$ cat config.mk
export PLATFORM = asap7
export DESIGN_NAME = alu_op_sequencer_flat
export DESIGN_NICKNAME = d
export VERILOG_FILES = /design/src/rtl/alu_op_sequencer_pkg.sv /design/src/rtl/alu_op_sequencer_if.sv /design/src/rtl/alu_op_sequencer_btn_pulse.sv /design/src/rtl/alu_op_sequencer.sv /design/src/flat_wrapper.sv
export SDC_FILE = /design/constraint.sdc
export NUM_CORES = 1
export LEC_CHECK = 0
export CORE_UTILIZATION = 45
export CORNER = TC
export CTS_CLUSTER_DIAMETER = 8
export DETAILED_ROUTE_END_ITERATION = 10
export DONT_BUFFER_PORTS = 1
export PLACE_DENSITY_LB_ADDON = 0.12
export SLEW_MARGIN = 10
export SYNTH_ARGS = -nofsm -noshare
export SYNTH_HDL_FRONTEND = slang
export SYNTH_SLANG_ARGS = --single-unit
$ cat constraint.sdc
# times in ps, capacitances in fF
create_clock -name clk -period 225 [get_ports clk]
set_input_delay 22.5 -clock clk [delete_from_list [all_inputs] [get_ports clk]]
set_output_delay 22.5 -clock clk [all_outputs]
set_load 10 [all_outputs]
$ cat src/rtl/alu_op_sequencer_pkg.sv
// Shared definitions for the ALU operand sequencer: state codes,
// default widths and the opcode names understood by the lab ALU.
package alu_op_sequencer_pkg;

  localparam int DEF_DW  = 4;
  localparam int DEF_OPW = 3;

  typedef enum logic [2:0] {
    S_A    = 3'd0,
    S_B    = 3'd1,
    S_OP   = 3'd2,
    S_EXEC = 3'd3,
    S_SHOW = 3'd4
  } state_t;

  localparam logic [DEF_OPW-1:0] OP_EQ  = 3'b000;
  localparam logic [DEF_OPW-1:0] OP_LT  = 3'b001;
  localparam logic [DEF_OPW-1:0] OP_XOR = 3'b010;
  localparam logic [DEF_OPW-1:0] OP_OR  = 3'b011;
  localparam logic [DEF_OPW-1:0] OP_AND = 3'b100;
  localparam logic [DEF_OPW-1:0] OP_NOT = 3'b101;
  localparam logic [DEF_OPW-1:0] OP_SUB = 3'b110;
  localparam logic [DEF_OPW-1:0] OP_ADD = 3'b111;

endpackage

$ cat src/rtl/alu_op_sequencer_if.sv
// Bus between the sequencer and the combinational ALU.
// There is no valid/ready handshake on this bus: the sequencer (master)
// holds alu_a/alu_b/alu_op stable between its load edges, and the ALU
// (slave) answers combinationally; the master samples the answer one
// full cycle after the opcode edge.
interface alu_op_sequencer_if
  import alu_op_sequencer_pkg::*;
#(
  parameter int DW  = DEF_DW,
  parameter int OPW = DEF_OPW
);

  logic [DW-1:0]  alu_a;
  logic [DW-1:0]  alu_b;
  logic [OPW-1:0] alu_op;
  logic [DW-1:0]  alu_result;
  logic           alu_carry;
  logic           alu_overflow;

  modport master (
    output alu_a, alu_b, alu_op,
    input  alu_result, alu_carry, alu_overflow
  );

  modport slave (
    input  alu_a, alu_b, alu_op,
    output alu_result, alu_carry, alu_overflow
  );

endinterface

$ cat src/rtl/alu_op_sequencer_btn_pulse.sv
// Button conditioner: two-flop synchronizer plus a previous-value flop,
// giving a single-cycle pulse on each rising edge of the raw level.
module btn_pulse (
  input  logic clk,
  input  logic rst_n,
  input  logic btn,
  output logic pulse
);

  logic sync1;
  logic sync2;
  logic prev;

  // Synchronize the raw level and remember last cycle's synchronized value
  always_ff @(posedge clk or negedge rst_n) begin
    if (!rst_n) begin
      sync1 <= 1'b0;
      sync2 <= 1'b0;
      prev  <= 1'b0;
    end else begin
      sync1 <= btn;
      sync2 <= sync1;
      prev  <= sync2;
    end
  end

  assign pulse = sync2 & ~prev;

endmodule

$ cat src/rtl/alu_op_sequencer.sv
// Sequencer in front of and behind the lab's combinational ALU: loads
// A, B and opcode from the switches on successive load presses, captures
// the ALU answer one cycle later, and can chain that answer into A.
module alu_op_sequencer
  import alu_op_sequencer_pkg::*;
#(
  parameter int DW  = DEF_DW,
  parameter int OPW = DEF_OPW
) (
  input  logic                clk,
  input  logic                rst_n,
  input  logic [DW-1:0]       sw,
  input  logic                btn_load,
  input  logic                btn_chain,
  input  logic                btn_clr,
  alu_op_sequencer_if.master  alu_bus,
  output logic [DW-1:0]       out_result,
  output logic                out_carry,
  output logic                out_overflow,
  output logic [2:0]          state,
  output logic                done
);

  logic load_p;
  logic chain_p;
  logic clr_p;

  btn_pulse u_load  (.clk(clk), .rst_n(rst_n), .btn(btn_load),  .pulse(load_p));
  btn_pulse u_chain (.clk(clk), .rst_n(rst_n), .btn(btn_chain), .pulse(chain_p));
  btn_pulse u_clr   (.clk(clk), .rst_n(rst_n), .btn(btn_clr),   .pulse(clr_p));

  state_t state_q;
  state_t state_d;

  logic [DW-1:0]  a_q;
  logic [DW-1:0]  b_q;
  logic [OPW-1:0] op_q;

  // Register enables decoded from state and button pulses
  logic clr_en;
  logic ld_a_sw;
  logic ld_a_chain;
  logic ld_b;
  logic ld_op;
  logic capture;

  // State register
  always_ff @(posedge clk or negedge rst_n) begin
    if (!rst_n) state_q <= S_A;
    else        state_q <= state_d;
  end

  // Next-state logic; clear beats chain beats load
  always_comb begin
    state_d = state_q;
    if (clr_p) begin
      state_d = S_A;
    end else begin
      case (state_q)
        S_A:     if (load_p) state_d = S_B;
        S_B:     if (load_p) state_d = S_OP;
        S_OP:    if (load_p) state_d = S_EXEC;
        S_EXEC:  state_d = S_SHOW;
        S_SHOW:  if (chain_p || load_p) state_d = S_B;
        default: state_d = S_A;
      endcase
    end
  end

  // Output decode: which register loads this cycle (none in S_EXEC except capture)
  always_comb begin
    clr_en     = 1'b0;
    ld_a_sw    = 1'b0;
    ld_a_chain = 1'b0;
    ld_b       = 1'b0;
    ld_op      = 1'b0;
    capture    = 1'b0;
    if (clr_p) begin
      clr_en = 1'b1;
    end else begin
      case (state_q)
        S_A:    ld_a_sw = load_p;
        S_B:    ld_b    = load_p;
        S_OP:   ld_op   = load_p;
        S_EXEC: capture = 1'b1;
        S_SHOW: begin
          if (chain_p)     ld_a_chain = 1'b1;
          else if (load_p) ld_a_sw    = 1'b1;
        end
        default: ;
      endcase
    end
  end

  // Operand registers feeding the ALU; only move on their own load edges
  always_ff @(posedge clk or negedge rst_n) begin
    if (!rst_n) begin
      a_q  <= '0;
      b_q  <= '0;
      op_q <= '0;
    end else if (clr_en) begin
      a_q  <= '0;
      b_q  <= '0;
      op_q <= '0;
    end else begin
      if (ld_a_sw)    a_q  <= sw;
      if (ld_a_chain) a_q  <= out_result;
      if (ld_b)       b_q  <= sw;
      if (ld_op)      op_q <= sw[OPW-1:0];
    end
  end

  // Display registers and the done pulse, which follows the capture edge
  always_ff @(posedge clk or negedge rst_n) begin
    if (!rst_n) begin
      out_result   <= '0;
      out_carry    <= 1'b0;
      out_overflow <= 1'b0;
      done         <= 1'b0;
    end else begin
      done <= capture;
      if (clr_en) begin
        out_result   <= '0;
        out_carry    <= 1'b0;
        out_overflow <= 1'b0;
      end else if (capture) begin
        out_result   <= alu_bus.alu_result;
        out_carry    <= alu_bus.alu_carry;
        out_overflow <= alu_bus.alu_overflow;
      end
    end
  end

  assign alu_bus.alu_a  = a_q;
  assign alu_bus.alu_b  = b_q;
  assign alu_bus.alu_op = op_q;
  assign state          = state_q;

endmodule

$ cat src/flat_wrapper.sv
// flat-port wrapper written by rule: the top's interface ports become plain ports
module alu_op_sequencer_flat import alu_op_sequencer_pkg::*;
#(
  parameter int DW  = DEF_DW,
  parameter int OPW = DEF_OPW
)
  (clk, rst_n, sw, btn_load, btn_chain, btn_clr, out_result, out_carry, out_overflow, state, done, alu_bus_alu_a, alu_bus_alu_b, alu_bus_alu_op, alu_bus_alu_result, alu_bus_alu_carry, alu_bus_alu_overflow);
  alu_op_sequencer_if #(.DW(DW), .OPW(OPW)) alu_bus_i ();
  input  logic clk;
  input  logic rst_n;
  input  logic [DW-1:0] sw;
  input  logic btn_load;
  input  logic btn_chain;
  input  logic btn_clr;
  output logic [DW-1:0] out_result;
  output logic out_carry;
  output logic out_overflow;
  output logic [2:0] state;
  output logic done;
  output wire logic [$bits(alu_bus_i.alu_a)-1:0] alu_bus_alu_a;
  output wire logic [$bits(alu_bus_i.alu_b)-1:0] alu_bus_alu_b;
  output wire logic [$bits(alu_bus_i.alu_op)-1:0] alu_bus_alu_op;
  input wire logic [$bits(alu_bus_i.alu_result)-1:0] alu_bus_alu_result;
  input wire logic [$bits(alu_bus_i.alu_carry)-1:0] alu_bus_alu_carry;
  input wire logic [$bits(alu_bus_i.alu_overflow)-1:0] alu_bus_alu_overflow;
  assign alu_bus_alu_a = alu_bus_i.alu_a;
  assign alu_bus_alu_b = alu_bus_i.alu_b;
  assign alu_bus_alu_op = alu_bus_i.alu_op;
  assign alu_bus_i.alu_result = alu_bus_alu_result;
  assign alu_bus_i.alu_carry = alu_bus_alu_carry;
  assign alu_bus_i.alu_overflow = alu_bus_alu_overflow;
  alu_op_sequencer #(.DW(DW), .OPW(OPW)) u_core (.clk(clk), .rst_n(rst_n), .sw(sw), .btn_load(btn_load), .btn_chain(btn_chain), .btn_clr(btn_clr), .alu_bus(alu_bus_i), .out_result(out_result), .out_carry(out_carry), .out_overflow(out_overflow), .state(state), .done(done));
endmodule
==> impl_results.md, run 1 <==
* Status: finished, violations left
* Failing checks: setup timing
* Crit path required time at approximately 260 ps
* Power share of the clock group at 0.264
* Antenna Cells at 0
* Layout cell share with drive strength beyond 1 at 0.443
* Total power at around 0.45 mW
* #FFs+latches synth at 30
* DRT Wirelength at approximately 400 µm
* Leak Pwr at ~20 nW
* M4 Wirelength at ~38 µm
* Slew headroom at 0.584
* CP max FO at 8
* CTS tree: built
* Reg clk slew, reported paths at roughly 28 ps
* Post-synth cell types at 26
* Internal at 0.270 mW
* Height of the die at around 8.7 µm
* RSZ-0062 raised after global routing: yes
* Syn avg cell area at between 0.15 and 0.2 µm²
* Max rail drop VDD at 3.35 mV
* Overflow after GRT at 0
* Uppermost routed layer: M5
* Fin crit period at between 200 and 250 ps
* Endpoint class of the critical path: flop
* Max_cap viols at 0
* Effective utilization at floorplan at 0.472
* Synth area leaders: DFFASRHQNx1 (56%), OA211x2 (9.8%), NAND2x1 (6.5%)
* M3 routed WL at just under 200 µm
* Comb pwr share at 0.402
* I/O Buffers at 0
* DP HPWL at a little under 300 µm
* Peak Freq at about 4400 MHz
* Slew @ Worst Pin at 133 ps
* Area grow syn2layout at 36.0%
* Max Slew Vio Count at 0
* Count leader, synth: DFFASRHQNx1
* H-Tree Depth at 2
* Final Hold Fails at 0
* M2 wire length at approximately 140 µm
* CTS max path bufs at 2
* First-pass GRT wire length at ~640 µm
* Final setup fails at 4
* Row count at 24
* R2R Setup Slk at -3 ps
* Min-Delay Path Class: primary input to flop
* Largest net degree at the start of global routing at 31
* Crit share post-route at 1.02
* Synth cell count leaders: DFFASRHQNx1 (30), INVx1 (25), OA211x2 (17), NAND2x1 (15), OR3x1 (5)
* Post-Syn Area at slightly above 20 µm²
* Ys flop type: DFFASRHQNx1
* P_sw at approximately 0.18 mW
* GRT Util Overall at 0.0674
* Critical path type: flop to flop
* I/O pins at 36
* Largest stage delay, worst path at about 70 ps
* Worst path slowest cell: OR5x2
* Core Util, Final at 0.641
* DR WL/cell at 1.56 µm
* Routed vias at between 1000 and 1500
* Floorplan Core Area at 43.0 µm²
* Num Clock Sinks at 30
* Worst setup SP type: flop
* Synth top area share at 0.560
* Pwr Density at 16500 nW/µm²
* Synth Warn # at 1
* Placed cell areas at roughly 24 µm²
* Critical path data arrival time at 261 ps
* Clock skew at between 4 and 5 ps
* Root Driver: BUFx2
* Synth area leader: DFFASRHQNx1
* Post-route ant nets at 0
* Routability congestion estimate at around 0.50
* Async set-reset flop share out of synthesis at 1.00
* Fillers at 234
* CP Cell Sequence: BUFx3 > INVx3 > OR5x2 > NAND2x1 > OA211x2
* Post-route cell area at ~28 µm²
* Pre-antenna DRT Iters at 2
* TritonCTS buffer count at 5
* Nets at approximately 220
* Via-to-Cell Ratio at approximately 5.8
* Vias in the first global route at 1389
* PnR worst setup slack at -3.45 ps
* Post-route DRC violation count at 0
* Die Width at 8.72 µm
* Mapped Cells at between 100 and 150
* Sw frac at 0.405
* DR iter-0 viols at 20
* Clock Latency Late Sink at ~50 ps
* Die Area at 76.0 µm²
* Register area share after synthesis at 0.560
* Seq pwr share at 0.334
## metal layers
metal  global-route usage  vias to the layer above
M3                  0.133                       89
M4                 0.0338                       30
M6                      0                        0
M2                  0.132                      818
M1                      -                      561
M7                      0                        -
M5                 0.0325                        0
## state kept, by name, indices dropped and copies added, names as in the netlist, 3 cells and up
signal / count
u_core.alu_bus.alu_a: 4
u_core.alu_bus.alu_b: 4
u_core.alu_bus.alu_op: 3
u_core.out_result: 4
u_core.state: 3
## critical path, delay by kind of cell, from the launching register on
family / cells / cell delay, ps
and+or+nand+nor: 2 / 88
DFF: 1 / 63
buffers and inverters: 2 / 30
AOI/OAI and AO/OA: 1 / 28
## cell type report
cell class	count	area, µm²	share of cell area
Sequential cell	30	11.4	0.412
Clock buffer	8	0.889	0.0322
Multi-Input combinational cell	63	7.13	0.258
Inverter	29	1.37	0.0497
Timing Repair Buffer	50	4.13	0.149
Tap cell	48	1.40	0.0507
Tie cell	30	1.31	0.0475
## metrics by stage
| stage | hold WS [ps] | cells | setup WS (ps) | TNS, ps |
|---|---|---|---|---|
| after detailed placement | 1.91 | 219 | -10.1 | -47.0 |
| after floorplan | 1.34 | 157 | -15.1 | -106 |
| final | 2.68 | 258 | -3.45 | -9.82 |
| after CTS | 0.126 | 250 | -4.28 | -21.1 |
| after global placement | 1.81 | 219 | -3.97 | -16.6 |
| after global routing | 0.715 | 258 | -9.16 | -48.3 |
## worst paths after layout
kind                       depth (start not counted)                      end                start
max                                                5  u_core.alu_bus.alu_b[2]      u_core.state[2]
min                                                2  u_core.alu_bus.alu_b[3]                sw[3]
max reg2reg                                        5  u_core.alu_bus.alu_b[2]      u_core.state[2]
min reg2reg                                        1      u_core.u_load.sync2  u_core.u_load.sync1
max in group asynchronous                          2      u_core.u_load.sync2                rst_n
min in group asynchronous                          2  u_core.alu_bus.alu_a[3]                rst_n
## timing repair
item	CTS	global route
resized for setup	1	2
setup buffers	3	3
setup endpoints to repair	16	12
hold buffers	20	5
endpoints found under the hold margin	49	5
pin swaps	2	6
## power by group through the flow
stage / logic (mW) / clock network (mW) / registers (mW)
after global placement: 0.159 / 0 / 0.158
final: 0.183 / 0.120 / 0.152
after CTS: 0.178 / 0.121 / 0.152
after floorplan: 0.134 / 0 / 0.157
after global routing: 0.189 / 0.126 / 0.153
after detailed placement: 0.161 / 0 / 0.158
## cells by family (layout without fill, tap and decap cells)
group                  Yosys count  in the layout  share of synthesized area
AO/OA/AOI/OAI                   34             34                      0.217
buffers and inverters           34             87                     0.0905
flip-flops                      30             30                      0.560
AND/OR/NAND/NOR                 29             29                      0.130
other                            1             30                    0.00216
## placed cells by master (no fill, tap or decap)
cell and instances:
BUFx2 30, DFFASRHQNx1 30, TIEHIx1 30, INVx1 25
BUFx3 23, OA211x2 17, NAND2x1 14, OR3x1 5
AO32x1 4, AO31x2 4, INVx3 3, BUFx8 3
AND2x2 2, OR5x2 2, OA21x2 2, AO21x1 2
AOI21x1 2, BUFx6f 2, INVx2 1, OR2x2 1
NOR2x1 1, AOI22x1 1, AND4x1 1, NAND2x2 1
OAI21x1 1, AND3x1 1, AND4x2 1, AO22x2 1
Note: power is estimated with default switching activity, not from simulation.
==> run 2, diff against run 1 <==
Clock period 225 ps to 220 ps, I/O delays scaled along.
==> impl_results.md, run 2 (synthesized netlist as in run 1, its figures left out) <==
* Reg clk slew, reported paths at 31 ps (+3 ps)
* Clock skew at 4.82 ps (+0.275 ps)
* Area grow syn2layout at 41.6%
* Worst path slowest cell: OR5x2
* Fin crit period at 232 ps (+3.78 ps)
* Floorplan Core Area at 43.0 µm² (unchanged)
* Worst setup SP type: flop
* Critical path type: flop to flop
* Comb pwr share at 0.417 (+0.015)
* Crit share post-route at 1.06 (+0.0403)
* DP HPWL at 298 µm (+1.6%)
* DR iter-0 viols at 16 (-20%)
* Overflow after GRT at 0 (unchanged)
* Failing checks: setup timing
* Slew @ Worst Pin at 130 ps (-3.15 ps)
* Slew headroom at 0.594 (+0.00986)
* Peak Freq at 4310 MHz (-1.6%)
* H-Tree Depth at 2 (unchanged)
* I/O pins at 36 (unchanged)
* Max Slew Vio Count at 0 (unchanged)
* CP max FO at 7 (-1)
* Max rail drop VDD at 3.68 mV (+9.8%)
* Routability congestion estimate at 0.505 (+1.1%)
* PnR worst setup slack at -12.2 ps (-8.78 ps)
* Crit-path leading delay family: simple AND/OR/NAND/NOR gates
* Largest stage delay, worst path at 70 ps (about the same)
* Critical path data arrival time at 265 ps (+4 ps)
* Max_cap viols at 0 (unchanged)
* Effective utilization at floorplan at 0.472 (unchanged)
* Root Driver: BUFx2
* I/O Buffers at 0 (unchanged)
* Endpoint class of the critical path: flop
* Num Clock Sinks at 30 (unchanged)
* M4 Wirelength at 37 µm (-2.6%)
* Most frequent cells in the layout: BUFx2 (36), DFFASRHQNx1 (30), TIEHIx1 (30), INVx1 (25), BUFx3 (23)
* Seq pwr share at 0.334 (about the same)
* M3 routed WL at 206 µm (+3.5%)
* Crit path required time at 253 ps (-5 ps)
* Final setup fails at 12 (+8)
* Status: finished, violations left
* CTS max path bufs at 2 (unchanged)
* Pre-antenna DRT Iters at 3 (+1)
* Final Hold Fails at 0 (unchanged)
* M2 wire length at 142 µm (unchanged)
* Layout cell share with drive strength beyond 1 at 0.482 (+0.0390)
* CTS tree: built
* DR WL/cell at 1.51 µm (-3.3%)
* Power share of the clock group at 0.249 (-0.015)
* Post-Route Setup TNS at -77.1 ps (-67.3 ps)
* Via-to-Cell Ratio at 5.62 (-3.2%)
* Leak Pwr at 21.4 nW (+8.6%)
* Min-Delay Path Class: primary input to flop
* Commonest non-fill, non-tap cell in the layout: BUFx2
* Sw frac at 0.415 (+0.00992)
* Clock Latency Late Sink at 51 ps (about the same)
* CP Cell Sequence: BUFx3 > INVx3 > OR5x2 > NAND2x1 > OA211x2
* Routed vias at 1506 (+0.53%)
* Vias in the first global route at 1453 (+4.6%)
* P_sw at 0.194 mW (+5.5%)
* TritonCTS buffer count at 5 (unchanged)
* First-pass GRT wire length at 678 µm (+5.3%)
* Row count at 24 (unchanged)
* Die Width at 8.72 µm (unchanged)
* Post-route ant nets at 0 (unchanged)
* Internal at 0.274 mW (+1.3%)
* Nets at 234 (+4.5%)
* Height of the die at 8.72 µm (unchanged)
* Largest net degree at the start of global routing at 31 (unchanged)
* Core Util, Final at 0.668 (+0.0264)
* RSZ-0062 raised after global routing: yes
* GRT Util Overall at 0.0704 (+0.00303)
* Buffer and inverter count on the worst path at 2 (unchanged)
* Die Area at 76.0 µm² (unchanged)
* Antenna Cells at 0 (unchanged)
* DRT Wirelength at 405 µm (+0.50%)
* Post-route DRC violation count at 0 (unchanged)
* Pwr Density at 16300 nW/µm² (-1.1%)
-- run 2: path summary, 6_finish.rpt --
| check | from | to | slack (ps) | cells past startpoint |
|---|---|---|---|---|
| max in group asynchronous | rst_n | u_core.state[0] | 183 | 2 |
| worst min-delay path | sw[0] | u_core.alu_bus.alu_op[0] | 3 | 2 |
| worst min register to register | u_core.u_load.sync1 | u_core.u_load.sync2 | 46 | 1 |
| min in group asynchronous | rst_n | u_core.alu_bus.alu_a[3] | 7 | 2 |
| worst max-delay path | u_core.state[2] | u_core.alu_bus.alu_b[2] | -12 | 5 |
| worst max register to register | u_core.state[2] | u_core.alu_bus.alu_b[2] | -12 | 5 |
-- run 2: area by class of cell --
class                   instances  area, µm²
fillers                       215       14.3
flip-flops and latches         30       11.4
multi-input cells              63       7.30
repair buffers                 60       5.15
well taps                      48       1.40
inverters                      29       1.37
tie cells                      30       1.31
clock buffers                   7      0.744
clock inverters                 1     0.0875
-- run 2: per-layer routing --
metal	GRT usage	part of all wire
M2	0.145	0.35
M3	0.142	0.51
M4	0.0279	0.091
M5	0.0297	0.044
M6	0	0
M7	0	0
-- run 2: per-stage QoR --
stage          hold WS, ps  total power, mW  setup slack, ps  cells  area [µm²]
2_1_floorplan        0.837            0.298            -20.1    157        21.6
3_3_place_gp          1.42            0.330            -7.73    223        24.7
3_5_place_dp          1.39            0.331            -14.3    223        24.7
4_1_cts              0.515            0.465            -12.2    263        28.1
5_1_grt              0.501            0.482            -15.7    268        28.7
6_report              2.59            0.468            -12.2    268        28.7
-- run 2: power by group through the flow --
| stage | registers [mW] | clock network, mW | logic [mW] |
|---|---|---|---|
| 3_3_place_gp | 0.161 | 0 | 0.169 |
| 2_1_floorplan | 0.160 | 0 | 0.137 |
| 5_1_grt | 0.158 | 0.122 | 0.202 |
| 4_1_cts | 0.155 | 0.118 | 0.191 |
| 3_5_place_dp | 0.161 | 0 | 0.170 |
| 6_report | 0.156 | 0.117 | 0.195 |
-- run 2: what timing repair did --
item                                    in CTS  in global routing
hold buffers                                28                  2
endpoints found under the hold margin       49                  3
gates resized for setup                      3                  6
endpoints found under the setup margin      18                 18
pin swaps                                   10                  8
setup buffers                                4                  2
cloned                                       0                  1
-- run 2: worst register-to-register path, stage by stage (launching register included) --
cell and delay (ps):
DFFASRHQNx1 64, BUFx3 22, INVx3 9, OR5x2 70, NAND2x1 22, OA211x2 28
==> run 3, diff against run 2 <==
Settings changed: CTS_BUF_LIST set to BUFx2_ASAP7_75t_R.
==> impl_results.md, run 3 (synthesized netlist as in run 1, its figures left out) <==
* Leak Pwr at 20.9 nW (-2.1%)
* Total power at 0.437 mW (-6.6%)
* Vias in the first global route at 1461 (+0.55%)
* Die Area at 76.0 µm² (unchanged)
* Max_cap viols at 0 (unchanged)
* Final cell count without fillers at 268 (unchanged)
* Hold Crit Depth at 2 (unchanged)
* Failing checks: setup timing
* M2 Use GR at 0.146 (+0.000993)
* CTS tree: built
* CP Cell Sequence: BUFx3 > INVx3 > OR5x2 > NAND2x1 > OA211x2
* Height of the die at 8.72 µm (unchanged)
* Floorplan Core Area at 43.0 µm² (unchanged)
* Worst path slowest cell: OR5x2
* Critical path type: flop to flop
* First-pass GRT wire length at 677 µm (-0.15%)
* Max rail drop VDD at 2.70 mV (-27%)
* Max Slew Vio Count at 0 (unchanged)
* R2R depth at 5 (unchanged)
* Largest stage delay, worst path at 69 ps (about the same)
* Area grow syn2layout at 40.3%
* CTS max path bufs at 2 (unchanged)
* Commonest non-fill, non-tap cell in the layout: BUFx2
* Critical path data arrival time at 264 ps (about the same)
* I/O Buffers at 0 (unchanged)
* Post-route ant nets at 0 (unchanged)
* Num Clock Sinks at 30 (unchanged)
* PnR worst setup slack at -11.3 ps (+0.961 ps)
* Crit share post-route at 1.05 (-0.00437)
* Layout cell share with drive strength beyond 1 at 0.482 (unchanged)
* Antenna Cells at 0 (unchanged)
* DR WL/cell at 1.50 µm (-0.99%)
* Clock Latency Late Sink at 51 ps (about the same)
* Largest net degree at the start of global routing at 31 (unchanged)
* M3 Track Usage GR at 0.140 (-0.00207)
* Slew headroom at 0.605 (+0.0111)
* Row count at 24 (unchanged)
* Root Driver: BUFx2
* I/O pins at 36 (unchanged)
* Effective utilization at floorplan at 0.472 (unchanged)
* Crit path required time at 253 ps (about the same)
* Min-Delay Path Class: primary input to flop
* Via-to-Cell Ratio at 5.68 (+1.1%)
* Final setup fails at 9 (-3)
* Status: finished, violations left
* Fin crit period at 231 ps (-0.961 ps)
* M4 GRT Util at 0.0263 (-0.00161)
* Routability congestion estimate at 0.505 (unchanged)
* Routed vias at 1523 (+1.1%)
* Final Hold Fails at 0 (unchanged)
* Clock skew at 4.79 ps (-0.0368 ps)
* # placed instances at 223 (unchanged)
* DP HPWL at 298 µm (unchanged)
* DRT Wirelength at 401 µm (-0.99%)
* Post-route DRC violation count at 0 (unchanged)
* GRT Util Overall at 0.0704 (unchanged)
* Pre-antenna DRT Iters at 2 (-1)
* GR peak layer: M2
* CP max FO at 7 (unchanged)
* Peak Freq at 4320 MHz (+0.42%)
* Endpoint class of the critical path: flop
* Pwr Density at 15400 nW/µm² (-5.7%)
* DR iter-0 viols at 30 (+14)
* Reg clk slew, reported paths at 31 ps (about the same)
* RSZ-0062 raised after global routing: yes
* Nets at 234 (unchanged)
* TritonCTS buffer count at 5 (unchanged)
* Overflow after GRT at 0 (unchanged)
* Slew @ Worst Pin at 127 ps (-3.54 ps)
* Worst setup SP type: flop
* H-Tree Depth at 2 (unchanged)
* Die Width at 8.72 µm (unchanged)
* Most frequent cells in the layout: BUFx2 (36), DFFASRHQNx1 (30), TIEHIx1 (30), INVx1 (25), BUFx3 (23)
==> run 3: cell types whose count changed in the layout (fill, tap and decap cells not counted) <==
cell / before / now
INVx2: 1 / 3
BUFx10: 1 / 0
BUFx8: 1 / 0
==> run 3: layer usage <==
metal | wire, µm | up-vias | part of all wire
M4 | 33 | 26 | 0.082
M7 | 0 | - | 0
M1 | - | 581 | -
M2 | 144 | 826 | 0.36
M3 | 203 | 90 | 0.51
M6 | 0 | 0 | 0
M5 | 20 | 0 | 0.050
==> run 3: what timing repair did <==
action,in CTS,in global routing
pin swaps,10,8
setup buffers,4,2
gates resized for setup,3,6
gates cloned,0,1
endpoints found under the setup margin,18,18
hold buffers,29,1
hold endpoints to repair,49,1
==> run 3: final cells by class <==
cell class / instances / area, µm²
clock inverters: 3 / 0.204
inverters: 29 / 1.37
flip-flops and latches: 30 / 11.4
well taps: 48 / 1.40
clock buffers: 5 / 0.365
tie cells: 30 / 1.31
repair buffers: 60 / 5.15
multi-input cells: 63 / 7.30
fillers: 219 / 14.6
==> run 3: where the power goes <==
group / switching, mW / total [mW] / leakage (nW) / internal [mW]
logic: 0.123 / 0.195 / 15.6 / 0.0723
registers: 0.0141 / 0.156 / 4.79 / 0.142
clock network: 0.0583 / 0.0859 / 0.546 / 0.0276
total: 0.195 / 0.437 / 20.9 / 0.242
==> run 3: worst paths after layout <==
check | start | to | slack (ps)
setup / recovery | u_core.state[2] | u_core.alu_bus.alu_b[2] | -11
hold / removal | sw[0] | u_core.alu_bus.alu_op[0] | 3
setup reg to reg | u_core.state[2] | u_core.alu_bus.alu_b[2] | -11
hold reg to reg | u_core.u_load.sync1 | u_core.u_load.sync2 | 46
max in group asynchronous | rst_n | u_core.state[0] | 186
min in group asynchronous | rst_n | u_core.out_result[1] | 4
==> run 3: metrics by stage <==
| stage | util | hold WS, ps | TNS, ps | setup slack (ps) | area (µm²) |
|---|---|---|---|---|---|
| after floorplan | - | 0.837 | -171 | -20.1 | 21.6 |
| after global placement | 0.574 | 1.42 | -42.8 | -7.73 | 24.7 |
| after detailed placement | 0.574 | 1.39 | -76.2 | -14.3 | 24.7 |
| after CTS | 0.648 | 0.685 | -67.1 | -12.4 | 27.9 |
| after global routing | 0.662 | 0.169 | -136 | -15.2 | 28.5 |
| final | 0.662 | 2.74 | -66.2 | -11.3 | 28.5 |
==> run 3: critical path, delay by kind of cell, from the launching register on <==
| kind | cells | cell delay (ps) |
|---|---|---|
| AND/OR/NAND/NOR | 2 | 89 |
| flip-flops | 1 | 64 |
| buffers and inverters | 2 | 31 |
| AO/OA/AOI/OAI | 1 | 28 |
